$ cat src/rtl/rc4_prga_decrypt_if.sv
// Bundles the control handshake and the three memory ports of the RC4 decryptor.
// master = the decryptor; slave = controller plus S-memory, ROM and decrypted RAM.
interface rc4_prga_decrypt_if;
    logic       start;
    logic       busy;
    logic       done;
    logic       key_invalid;
    logic [7:0] s_addr;
    logic [7:0] s_wrdata;
    logic       s_wren;
    logic [7:0] s_rddata;
    logic [7:0] rom_addr;
    logic [7:0] rom_rddata;
    logic [7:0] d_addr;
    logic [7:0] d_wrdata;
    logic       d_wren;

    modport master (
        input  start, s_rddata, rom_rddata,
        output busy, done, key_invalid,
               s_addr, s_wrdata, s_wren, rom_addr, d_addr, d_wrdata, d_wren
    );

    modport slave (
        output start, s_rddata, rom_rddata,
        input  busy, done, key_invalid,
               s_addr, s_wrdata, s_wren, rom_addr, d_addr, d_wrdata, d_wren
    );
endinterface

$ cat src/rtl/rc4_prga_decrypt.sv
// RC4 keystream generator: swaps S entries, XORs keystream with ROM bytes, writes plaintext.
// 9 cycles per byte plus one DONE cycle; no backpressure, memories assumed 1-cycle read latency.
module rc4_prga_decrypt #(
    parameter int MSG_LEN     = 32,
    parameter bit CHECK_ASCII = 1'b1
) (
    input  logic                 clk,
    input  logic                 reset,
    rc4_prga_decrypt_if.master   bus
);

    localparam logic [7:0] K_LAST = 8'(MSG_LEN - 1);

    typedef enum logic [3:0] {
        IDLE, RD_I, GET_I, RD_J, GET_J, WR_I, WR_J, RD_F, GET_F, WR_D, DONE
    } state_t;

    state_t     state, state_next;
    logic [7:0] i, j, k;
    logic [7:0] si, sj, f, e;
    logic       key_invalid_q;
    logic       busy_q;
    logic [7:0] plain;
    logic       plain_ok;

    assign plain    = f ^ e;
    assign plain_ok = (plain == 8'd32) || (plain >= 8'd97 && plain <= 8'd122);

    always_comb begin
        state_next       = state;
        bus.busy         = busy_q;
        bus.key_invalid  = key_invalid_q;
        bus.done         = 1'b0;
        bus.s_addr       = 8'd0;
        bus.s_wrdata     = 8'd0;
        bus.s_wren       = 1'b0;
        bus.rom_addr     = 8'd0;
        bus.d_addr       = 8'd0;
        bus.d_wrdata     = 8'd0;
        bus.d_wren       = 1'b0;
        case (state)
            IDLE:  if (bus.start) state_next = RD_I;
            RD_I:  begin bus.s_addr = i; state_next = GET_I; end
            GET_I: state_next = RD_J;
            RD_J:  begin bus.s_addr = j; state_next = GET_J; end
            GET_J: state_next = WR_I;
            WR_I: begin
                bus.s_addr   = i;
                bus.s_wrdata = sj;
                bus.s_wren   = 1'b1;
                state_next   = WR_J;
            end
            WR_J: begin
                bus.s_addr   = j;
                bus.s_wrdata = si;
                bus.s_wren   = 1'b1;
                state_next   = RD_F;
            end
            // Reads after both swap writes, so the keystream index sees the updated S.
            RD_F: begin
                bus.s_addr   = si + sj;
                bus.rom_addr = k;
                state_next   = GET_F;
            end
            GET_F: state_next = WR_D;
            WR_D: begin
                bus.d_addr   = k;
                bus.d_wrdata = plain;
                bus.d_wren   = 1'b1;
                if (CHECK_ASCII && !plain_ok)
                    state_next = DONE;
                else if (k == K_LAST)
                    state_next = DONE;
                else
                    state_next = RD_I;
            end
            DONE: begin
                bus.done   = 1'b1;
                state_next = IDLE;
            end
            default: state_next = IDLE;
        endcase
    end

    always_ff @(posedge clk or posedge reset) begin
        if (reset) begin
            state         <= IDLE;
            i             <= 8'd0;
            j             <= 8'd0;
            k             <= 8'd0;
            si            <= 8'd0;
            sj            <= 8'd0;
            f             <= 8'd0;
            e             <= 8'd0;
            key_invalid_q <= 1'b0;
            busy_q        <= 1'b0;
        end else begin
            state  <= state_next;
            // busy rises one cycle after acceptance and holds through DONE.
            busy_q <= (state != IDLE) && (state_next != IDLE);
            case (state)
                IDLE: if (bus.start) begin
                    i             <= 8'd1;
                    j             <= 8'd0;
                    k             <= 8'd0;
                    key_invalid_q <= 1'b0;
                end
                GET_I: begin
                    si <= bus.s_rddata;
                    j  <= j + bus.s_rddata;
                end
                GET_J: sj <= bus.s_rddata;
                GET_F: begin
                    f <= bus.s_rddata;
                    e <= bus.rom_rddata;
                end
                WR_D: begin
                    if (CHECK_ASCII && !plain_ok) begin
                        key_invalid_q <= 1'b1;
                    end else if (k != K_LAST) begin
                        k <= k + 8'd1;
                        i <= i + 8'd1;
                    end
                end
                default: ;
            endcase
        end
    end

endmodule

$ cat src/flat_wrapper.sv
// flat-port wrapper written by rule: the top's interface ports become plain ports
module rc4_prga_decrypt_flat 
#(
    parameter int MSG_LEN     = 32,
    parameter bit CHECK_ASCII = 1'b1
)
  (clk, reset, bus_start, bus_s_rddata, bus_rom_rddata, bus_busy, bus_done, bus_key_invalid, bus_s_addr, bus_s_wrdata, bus_s_wren, bus_rom_addr, bus_d_addr, bus_d_wrdata, bus_d_wren);
  rc4_prga_decrypt_if bus_i ();
  input  logic clk;
  input  logic reset;
  input wire logic [$bits(bus_i.start)-1:0] bus_start;
  input wire logic [$bits(bus_i.s_rddata)-1:0] bus_s_rddata;
  input wire logic [$bits(bus_i.rom_rddata)-1:0] bus_rom_rddata;
  output wire logic [$bits(bus_i.busy)-1:0] bus_busy;
  output wire logic [$bits(bus_i.done)-1:0] bus_done;
  output wire logic [$bits(bus_i.key_invalid)-1:0] bus_key_invalid;
  output wire logic [$bits(bus_i.s_addr)-1:0] bus_s_addr;
  output wire logic [$bits(bus_i.s_wrdata)-1:0] bus_s_wrdata;
  output wire logic [$bits(bus_i.s_wren)-1:0] bus_s_wren;
  output wire logic [$bits(bus_i.rom_addr)-1:0] bus_rom_addr;
  output wire logic [$bits(bus_i.d_addr)-1:0] bus_d_addr;
  output wire logic [$bits(bus_i.d_wrdata)-1:0] bus_d_wrdata;
  output wire logic [$bits(bus_i.d_wren)-1:0] bus_d_wren;
  assign bus_i.start = bus_start;
  assign bus_i.s_rddata = bus_s_rddata;
  assign bus_i.rom_rddata = bus_rom_rddata;
  assign bus_busy = bus_i.busy;
  assign bus_done = bus_i.done;
  assign bus_key_invalid = bus_i.key_invalid;
  assign bus_s_addr = bus_i.s_addr;
  assign bus_s_wrdata = bus_i.s_wrdata;
  assign bus_s_wren = bus_i.s_wren;
  assign bus_rom_addr = bus_i.rom_addr;
  assign bus_d_addr = bus_i.d_addr;
  assign bus_d_wrdata = bus_i.d_wrdata;
  assign bus_d_wren = bus_i.d_wren;
  rc4_prga_decrypt #(.MSG_LEN(MSG_LEN), .CHECK_ASCII(CHECK_ASCII)) u_core (.clk(clk), .reset(reset), .bus(bus_i));
endmodule
$ cat config.mk
export PLATFORM = ihp-sg13g2
export DESIGN_NAME = rc4_prga_decrypt_flat
export DESIGN_NICKNAME = d
export VERILOG_FILES = /design/src/rtl/rc4_prga_decrypt_if.sv /design/src/rtl/rc4_prga_decrypt.sv /design/src/flat_wrapper.sv
export SDC_FILE = /design/constraint.sdc
export NUM_CORES = 1
export LEC_CHECK = 0
export ABC_AREA = 1
export BUFFER_PORTS_ARGS = -buffer_cell sg13g2_buf_2
export CORE_MARGIN = 24
export CORE_UTILIZATION = 35
export DETAILED_ROUTE_END_ITERATION = 8
export PLACE_DENSITY_LB_ADDON = 0.25
export SYNTH_ARGS = -nofsm -noshare
export SYNTH_HDL_FRONTEND = slang
export SYNTH_SLANG_ARGS = --single-unit
$ cat constraint.sdc
create_clock -name clk -period 1.5 [get_ports clk]
set_input_delay 0 -clock clk [delete_from_list [all_inputs] [get_ports clk]]
set_output_delay 0 -clock clk [all_outputs]
set_load 0.1 [all_outputs]
==> flow_summary.ini, run 1 <==
[logic_synthesis]
ys_types = 25
synth_top_cell_by_area = dfrbpq_1
avgSynthCellArea_um2 = 14.02
synth.top_cell.area_share_pct = 47.00
ys_ff_latch = 62
synth.area.top_cells = dfrbpq_1, nand2_1, nor2_1
netlist_area_um2 = 6463
yosys_warnings = 1
syn_nets = 480
syn-instance-count = 461
ys_seq_area_share_pct = 47.00

[setup_path]
crit_required_ns = 1.50
reg2reg_slack_ns = 0.12
worst_path_max_delay_cell = dfrbpq_1
startpoint_type = register
cpMostUsedCell = nand2_2
slowest_delay_ns = 0.21
crit_fanout = 4
crit_path_cell_trace = xor2_1 > nand2_1 > nand2_2 > nand2_2 > nand2_2 > nand2_2 > nand2_2 > nand2_2 > buf_1 > a21oi_1 > nand3b_1 > nand2_2 > buf_8
arrival_ns = 1.54
crit_path_end_kind = output port
crit_type = reg2out

[sta]
rsz0062_at_grt = yes
worst_pin_slew_ns = 0.2924
clock_skew_ns = 0.004200
finalCritPeriodShare_pct = 102.6
max_freq_mhz = 649.6
hold_ws_ns = 0.002733
period_needed_ns = 1.539
setup_viol = 2
finalWorstSetupSlack_ns = -0.03938
drv_fanout = 1
hold_viol_final = 0
maxSlewViolCount = 0
relSlewSlack_pct = 88.34

[finish]
fill_cells = 1079
fin_area_um2 = 8745
utilization_pct = 48.66
diodes = 0
drive_gt1_share_pct = 23.60
syn_to_final_growth_pct = 35.32
nets = 642

[power_and_ir_drop]
leakagePower_uw = 0.6380
power_density_nw_per_um2 = 994.6
intPower_uw = 5454
clkPwrFrac_pct = 14.8
p_sw_uw = 3243
switching_share_pct = 37.29
seq_power_share_pct = 39.9
peakVddDrop_mv = 10.85
combPwrFrac_pct = 45.3

[routing]
vias_per_cell = 5.467
drt_wl_total_mm = 14.50
ant_nets = 0
first_pass_iters = 4
drt_iter0_markers = 190
vias = 3406
wl_per_cell_um = 23.27
route.detailed.drc = 0

[status]
violations = max-fanout violations, negative setup slack
status = finished with violations

[hold_path]
hold_path_class = in2async

[floorplan]
row_count = 35
initial_core_util_pct = 35.96
core_area_um2 = 17970
ios = 64
die_w_um = 183.9
nWellTaps = 0
die_y_um = 183.9
die-area_um2 = 33810

[placed_design]
place_area_um2 = 7238
post-dp-hpwl_mm = 10.93
io_buffer_count = 63
place.gp.congestion = 0.5087

[clock_tree]
cts_made_buffers = 17
htree_levels = 4
numClockSinks = 62
cts_tree = built
clk_path_buf_depth = 2
clkLatencyLatePin_ns = 0.33
clk_pin_slew_ns = 0.03
clockRootBuffer = buf_4

[grt]
grt_pass1_vias = 3434
grt_max_degree = 17
antenna_found_initial = 0
grt_pass1_wl_mm = 22.24
grt_usage_pct = 5.871
grt_overflow = 0

[run]
maxCapViolCount = 0
## through the flow
| step | instances | setup slack, ns | power, µW | TNS (ns) |
|---|---|---|---|---|
| 2_1_floorplan | 461 | -0.08760 | 5948 | -0.8760 |
| 3_3_place_gp | 552 | 0.1444 | 6648 | 0 |
| 3_5_place_dp | 552 | 0.07056 | 6702 | 0 |
| 4_1_cts | 610 | -0.01438 | 8387 | -0.01438 |
| 5_1_grt | 623 | -0.1699 | 9185 | -0.5834 |
| 6_report | 623 | -0.03938 | 8698 | -0.07101 |
## path summary, 6_finish.rpt
| path | start | end | cells after the start |
|---|---|---|---|
| setup / recovery | u_core.sj[2] | bus_s_addr[6] | 13 |
| max in group asynchronous | reset | u_core.sj[4] | 4 |
| hold / removal | reset | u_core.j[7] | 2 |
| min in group clk | bus_start | u_core.j[1] | 4 |
| hold reg to reg | u_core.bus.key_invalid | u_core.bus.key_invalid | 2 |
| setup reg to reg | u_core.f[1] | u_core.k[1] | 14 |
## registers in the layout (all words and copies together), names as in the netlist
name and flops:
u_core.sj 8, u_core.i 8, u_core.f 8, u_core.e 8, u_core.state 4, u_core.bus.busy 1, u_core.bus.key_invalid 1, u_core.j 8
u_core.si 8, u_core.k 8
## cell usage in the layout (no fill, tap or decap), types with 4 or more instances in the layout
| cell type | synthesis | routed |
|---|---|---|
| nor3_1 | 10 | 10 |
| a21oi_1 | 34 | 33 |
| dfrbpq_1 | 62 | 51 |
| nand2_2 | 8 | 17 |
| dfrbpq_2 | 0 | 11 |
| nand3_1 | 20 | 20 |
| buf_2 | 0 | 37 |
| nand2_1 | 76 | 67 |
| nor2_1 | 72 | 64 |
| a22oi_1 | 8 | 8 |
| dlygate4sd3_1 | 0 | 16 |
| buf_4 | 0 | 11 |
| o21ai_1 | 46 | 46 |
| inv_1 | 59 | 60 |
| buf_8 | 3 | 47 |
| inv_2 | 3 | 4 |
| xor2_1 | 13 | 13 |
| mux2_1 | 8 | 8 |
| xnor2_1 | 10 | 10 |
| nor2_2 | 6 | 14 |
| buf_1 | 8 | 60 |
## metal layers
| metal | GRT usage (%) | share of wire (%) | vias to the layer above | routed length [µm] |
|---|---|---|---|---|
| Metal4 | 0 | 1.8 | 0 | 261 |
| Metal2 | 14.32 | 53 | 1513 | 7683 |
| Metal3 | 9.664 | 45 | 43 | 6552 |
| Metal1 | - | - | 1850 | - |
| Metal5 | 0 | 0 | - | 0 |
## area by class of cell
| class | instances | area, µm² | share of cell area [%] |
|---|---|---|---|
| Sequential cell | 62 | 3057 | 34.96 |
| Multi-Input combinational cell | 325 | 3014 | 34.46 |
| Timing Repair Buffer | 154 | 1909 | 21.83 |
| Clock buffer | 17 | 391.9 | 4.481 |
| Inverter | 63 | 362.9 | 4.149 |
| Clock inverter | 2 | 10.89 | 0.1245 |
## synth_stat cells (all sizes together)
master,number
nor2,78
nand2,84
nand2b,4
dfrbpq,62
nand4,3
mux2,8
o21ai,46
xnor2,10
nor3,11
inv,63
xor2,13
nand3b,1
nor2b,5
nand3,20
a21oi,34
a22oi,8
buf,11
## power groups by stage
stage / sequential (µW) / combinational, µW / clock, µW
finish: 3470 / 3940 / 1290
global route: 3520 / 4280 / 1380
CTS: 3450 / 3630 / 1310
detailed placement: 3460 / 3240 / 0
global placement: 3460 / 3190 / 0
floorplan: 3450 / 2490 / 0
## critical path: cells and delay by family, from the launching register on
family / cells / cell delay [ns]
xor gates and xnor gates: 1 / 0.15
AOI/OAI and AO/OA: 1 / 0.06
and+or+nand+nor: 9 / 0.58
buffers and inverters: 2 / 0.20
DFF: 1 / 0.21
## cell families (layout without fill, tap and decap cells)
kind of cell | Yosys count | in the layout | synth area share (%)
AOI/OAI and AO/OA | 88 | 88 | 12.57
xor gates and xnor gates | 23 | 23 | 5.166
buffers and inverters | 74 | 236 | 7.468
DFF | 62 | 62 | 47.00
muxes | 8 | 8 | 2.246
and+or+nand+nor | 206 | 206 | 25.55
## what timing repair did
action	CTS	global route
endpoints found under the setup margin	36	48
setup buffers	24	18
hold buffers	16	0
pin swaps	6	16
hold endpoints to repair	35	0
gates resized for setup	37	65
(Power assumes the default switching activity.)
==> run 2, diff against run 1 <==
--- a/config.mk
+++ b/config.mk
@@ -8,7 +8,7 @@
 export ABC_AREA = 1
 export BUFFER_PORTS_ARGS = -buffer_cell sg13g2_buf_2
 export CORE_MARGIN = 24
-export CORE_UTILIZATION = 35
+export CORE_UTILIZATION = 25
 export DETAILED_ROUTE_END_ITERATION = 8
 export PLACE_DENSITY_LB_ADDON = 0.25
 export SYNTH_ARGS = -nofsm -noshare
==> flow_summary.ini, run 2 (synthesis gave the netlist of run 1 again) <==
[sta]
hold_viol_final = 0
max_freq_mhz = 666.8
relSlewSlack_pct = 90.31
finalCritPeriodShare_pct = 99.98
clock_skew_ns = 0.005545
rsz0062_at_grt = yes
period_needed_ns = 1.500
maxSlewViolCount = 0
setup_viol = 0
fin_tns_setup_ns = 0
worst_pin_slew_ns = 0.2429
drv_fanout = 1

[power_and_ir_drop]
switching_share_pct = 35.52
leakagePower_uw = 1.055
power_uw = 9510
intPower_uw = 6131
clkPwrFrac_pct = 23.2
combPwrFrac_pct = 40.4
peakVddDrop_mv = 13.59
seq_power_share_pct = 36.4
p_sw_uw = 3378
power_density_nw_per_um2 = 1044

[finish]
diodes = 0
drive_gt1_share_pct = 23.90
fin_area_um2 = 9114
final_cell_mix = nand2_1, inv_1, nor2_1
final_common_cell = nand2_1
nets = 630
fill_cells = 1601
syn_to_final_growth_pct = 41.02
multi_input_area_um2 = 3032
regArea_um2 = 3048

[status]
violations = max-fanout violations
status = finished with violations

[routing]
vias = 3432
vias_per_cell = 5.617
drt_wl_total_mm = 15.39
wl_per_cell_um = 25.19
route.detailed.drc = 0
drt_iter0_markers = 152
first_pass_iters = 4
ant_nets = 0

[setup_path]
crit_type = reg2out
startpoint_type = register
timing.rr.start = u_core.e[1]
worst_path_dominant_cell_family = simple AND/OR/NAND/NOR gates
cpMostUsedCell = nand2_2
critPathLaunch = u_core.sj[1]
arrival_ns = 1.50
crit_fanout = 4
slowest_delay_ns = 0.20
path_buf_inv = 1
crit_required_ns = 1.50
crit_path_cell_trace = nor2_2 > o21ai_1 > nand2_1 > nand2_2 > nand2_2 > nand2_2 > nand2_2 > nand2_2 > nand2_2 > nand3_1 > nand2_1 > nand2_2 > nand3_1 > nand2_2 > buf_8
crit_path_end_kind = output port
worst_path_max_delay_cell = dfrbpq_2

[floorplan]
core_area_um2 = 24850
ios = 64
initial_core_util_pct = 26.01
die_y_um = 208.8
row_count = 41
die-area_um2 = 43590
die_w_um = 208.8
nWellTaps = 0

[clock_tree]
clockRootBuffer = buf_8
clkLatencyLatePin_ns = 0.29
htree_levels = 4
cts_made_buffers = 17
numClockSinks = 62
clk_pin_slew_ns = 0.03
cts_tree = built
clk_path_buf_depth = 2

[grt]
antenna_found_initial = 0
grt_usage_pct = 4.809
grt_overflow = 0
grt_pass1_vias = 3524
grt_max_degree = 17
grt_pass1_wl_mm = 23.22

[placed_design]
place_area_um2 = 7415
post-dp-hpwl_mm = 12.06
io_buffer_count = 63
place.gp.congestion = 0.5037

[run]
maxCapViolCount = 0

[hold_path]
hold_path_class = in2async
==> run 2: changes by cell type in the layout (fill, tap and decap cells not counted), sizes merged <==
cell,previous run,this run
buf,155,143
==> run 2: cell type report <==
cell class	instances	area share, %
sequential	62	33.45
clock inverter	2	0.1195
multi-input combinational	325	33.27
clock buffer	17	8.222
timing repair buffer	142	20.96
inverter	63	3.982
==> run 2: worst paths after layout <==
check	endpoint	slack (ns)	depth (start not counted)
setup / recovery	bus_s_addr[7]	0.0004	15
min in group clk	u_core.j[1]	0.06	4
hold reg to reg	u_core.bus.key_invalid	0.29	2
setup reg to reg	u_core.i[6]	0.07	13
hold / removal	u_core.i[6]	0.04	2
max in group asynchronous	u_core.sj[2]	0.95	4
==> run 2: per-layer routing <==
| layer | part of all wire [%] | routed length (µm) | global-route usage, % | vias up |
|---|---|---|---|---|
| Metal1 | - | - | - | 1833 |
| Metal2 | 52 | 8010 | 11.17 | 1556 |
| Metal5 | 0 | 0 | 0 | - |
| Metal3 | 47 | 7188 | 8.299 | 43 |
| Metal4 | 1.3 | 194 | 0.06148 | 0 |
==> run 2: repair_timing <==
action                                  in CTS  in global routing
endpoints found under the setup margin      29                 52
setup buffers                                2                 25
pin swaps                                    3                 14
endpoints found under the hold margin       32                  0
gates resized for setup                     36                 48
gates cloned                                 0                  0
hold buffers                                16                  0
==> run 2: power groups by stage <==
stage	combinational [µW]	sequential [µW]	clock (µW)
2_1_floorplan	2490	3450	0
3_3_place_gp	3220	3460	0
3_5_place_dp	3260	3470	0
4_1_cts	3430	3470	2230
5_1_grt	4200	3520	2300
6_report	3840	3470	2200
==> run 2: stage by stage <==
step                      worst slack (ns)  utilization [%]  hold slack (ns)  std cells
after CTS                         -0.03846            34.67          0.03767        586
after floorplan                   -0.08760                -          0.09939        461
final                            0.0003655            36.68          0.03502        611
after global routing               -0.1682            36.68          0.05245        611
after detailed placement           0.04995            29.85           0.1939        549
after global placement              0.1088            29.85           0.2004        549
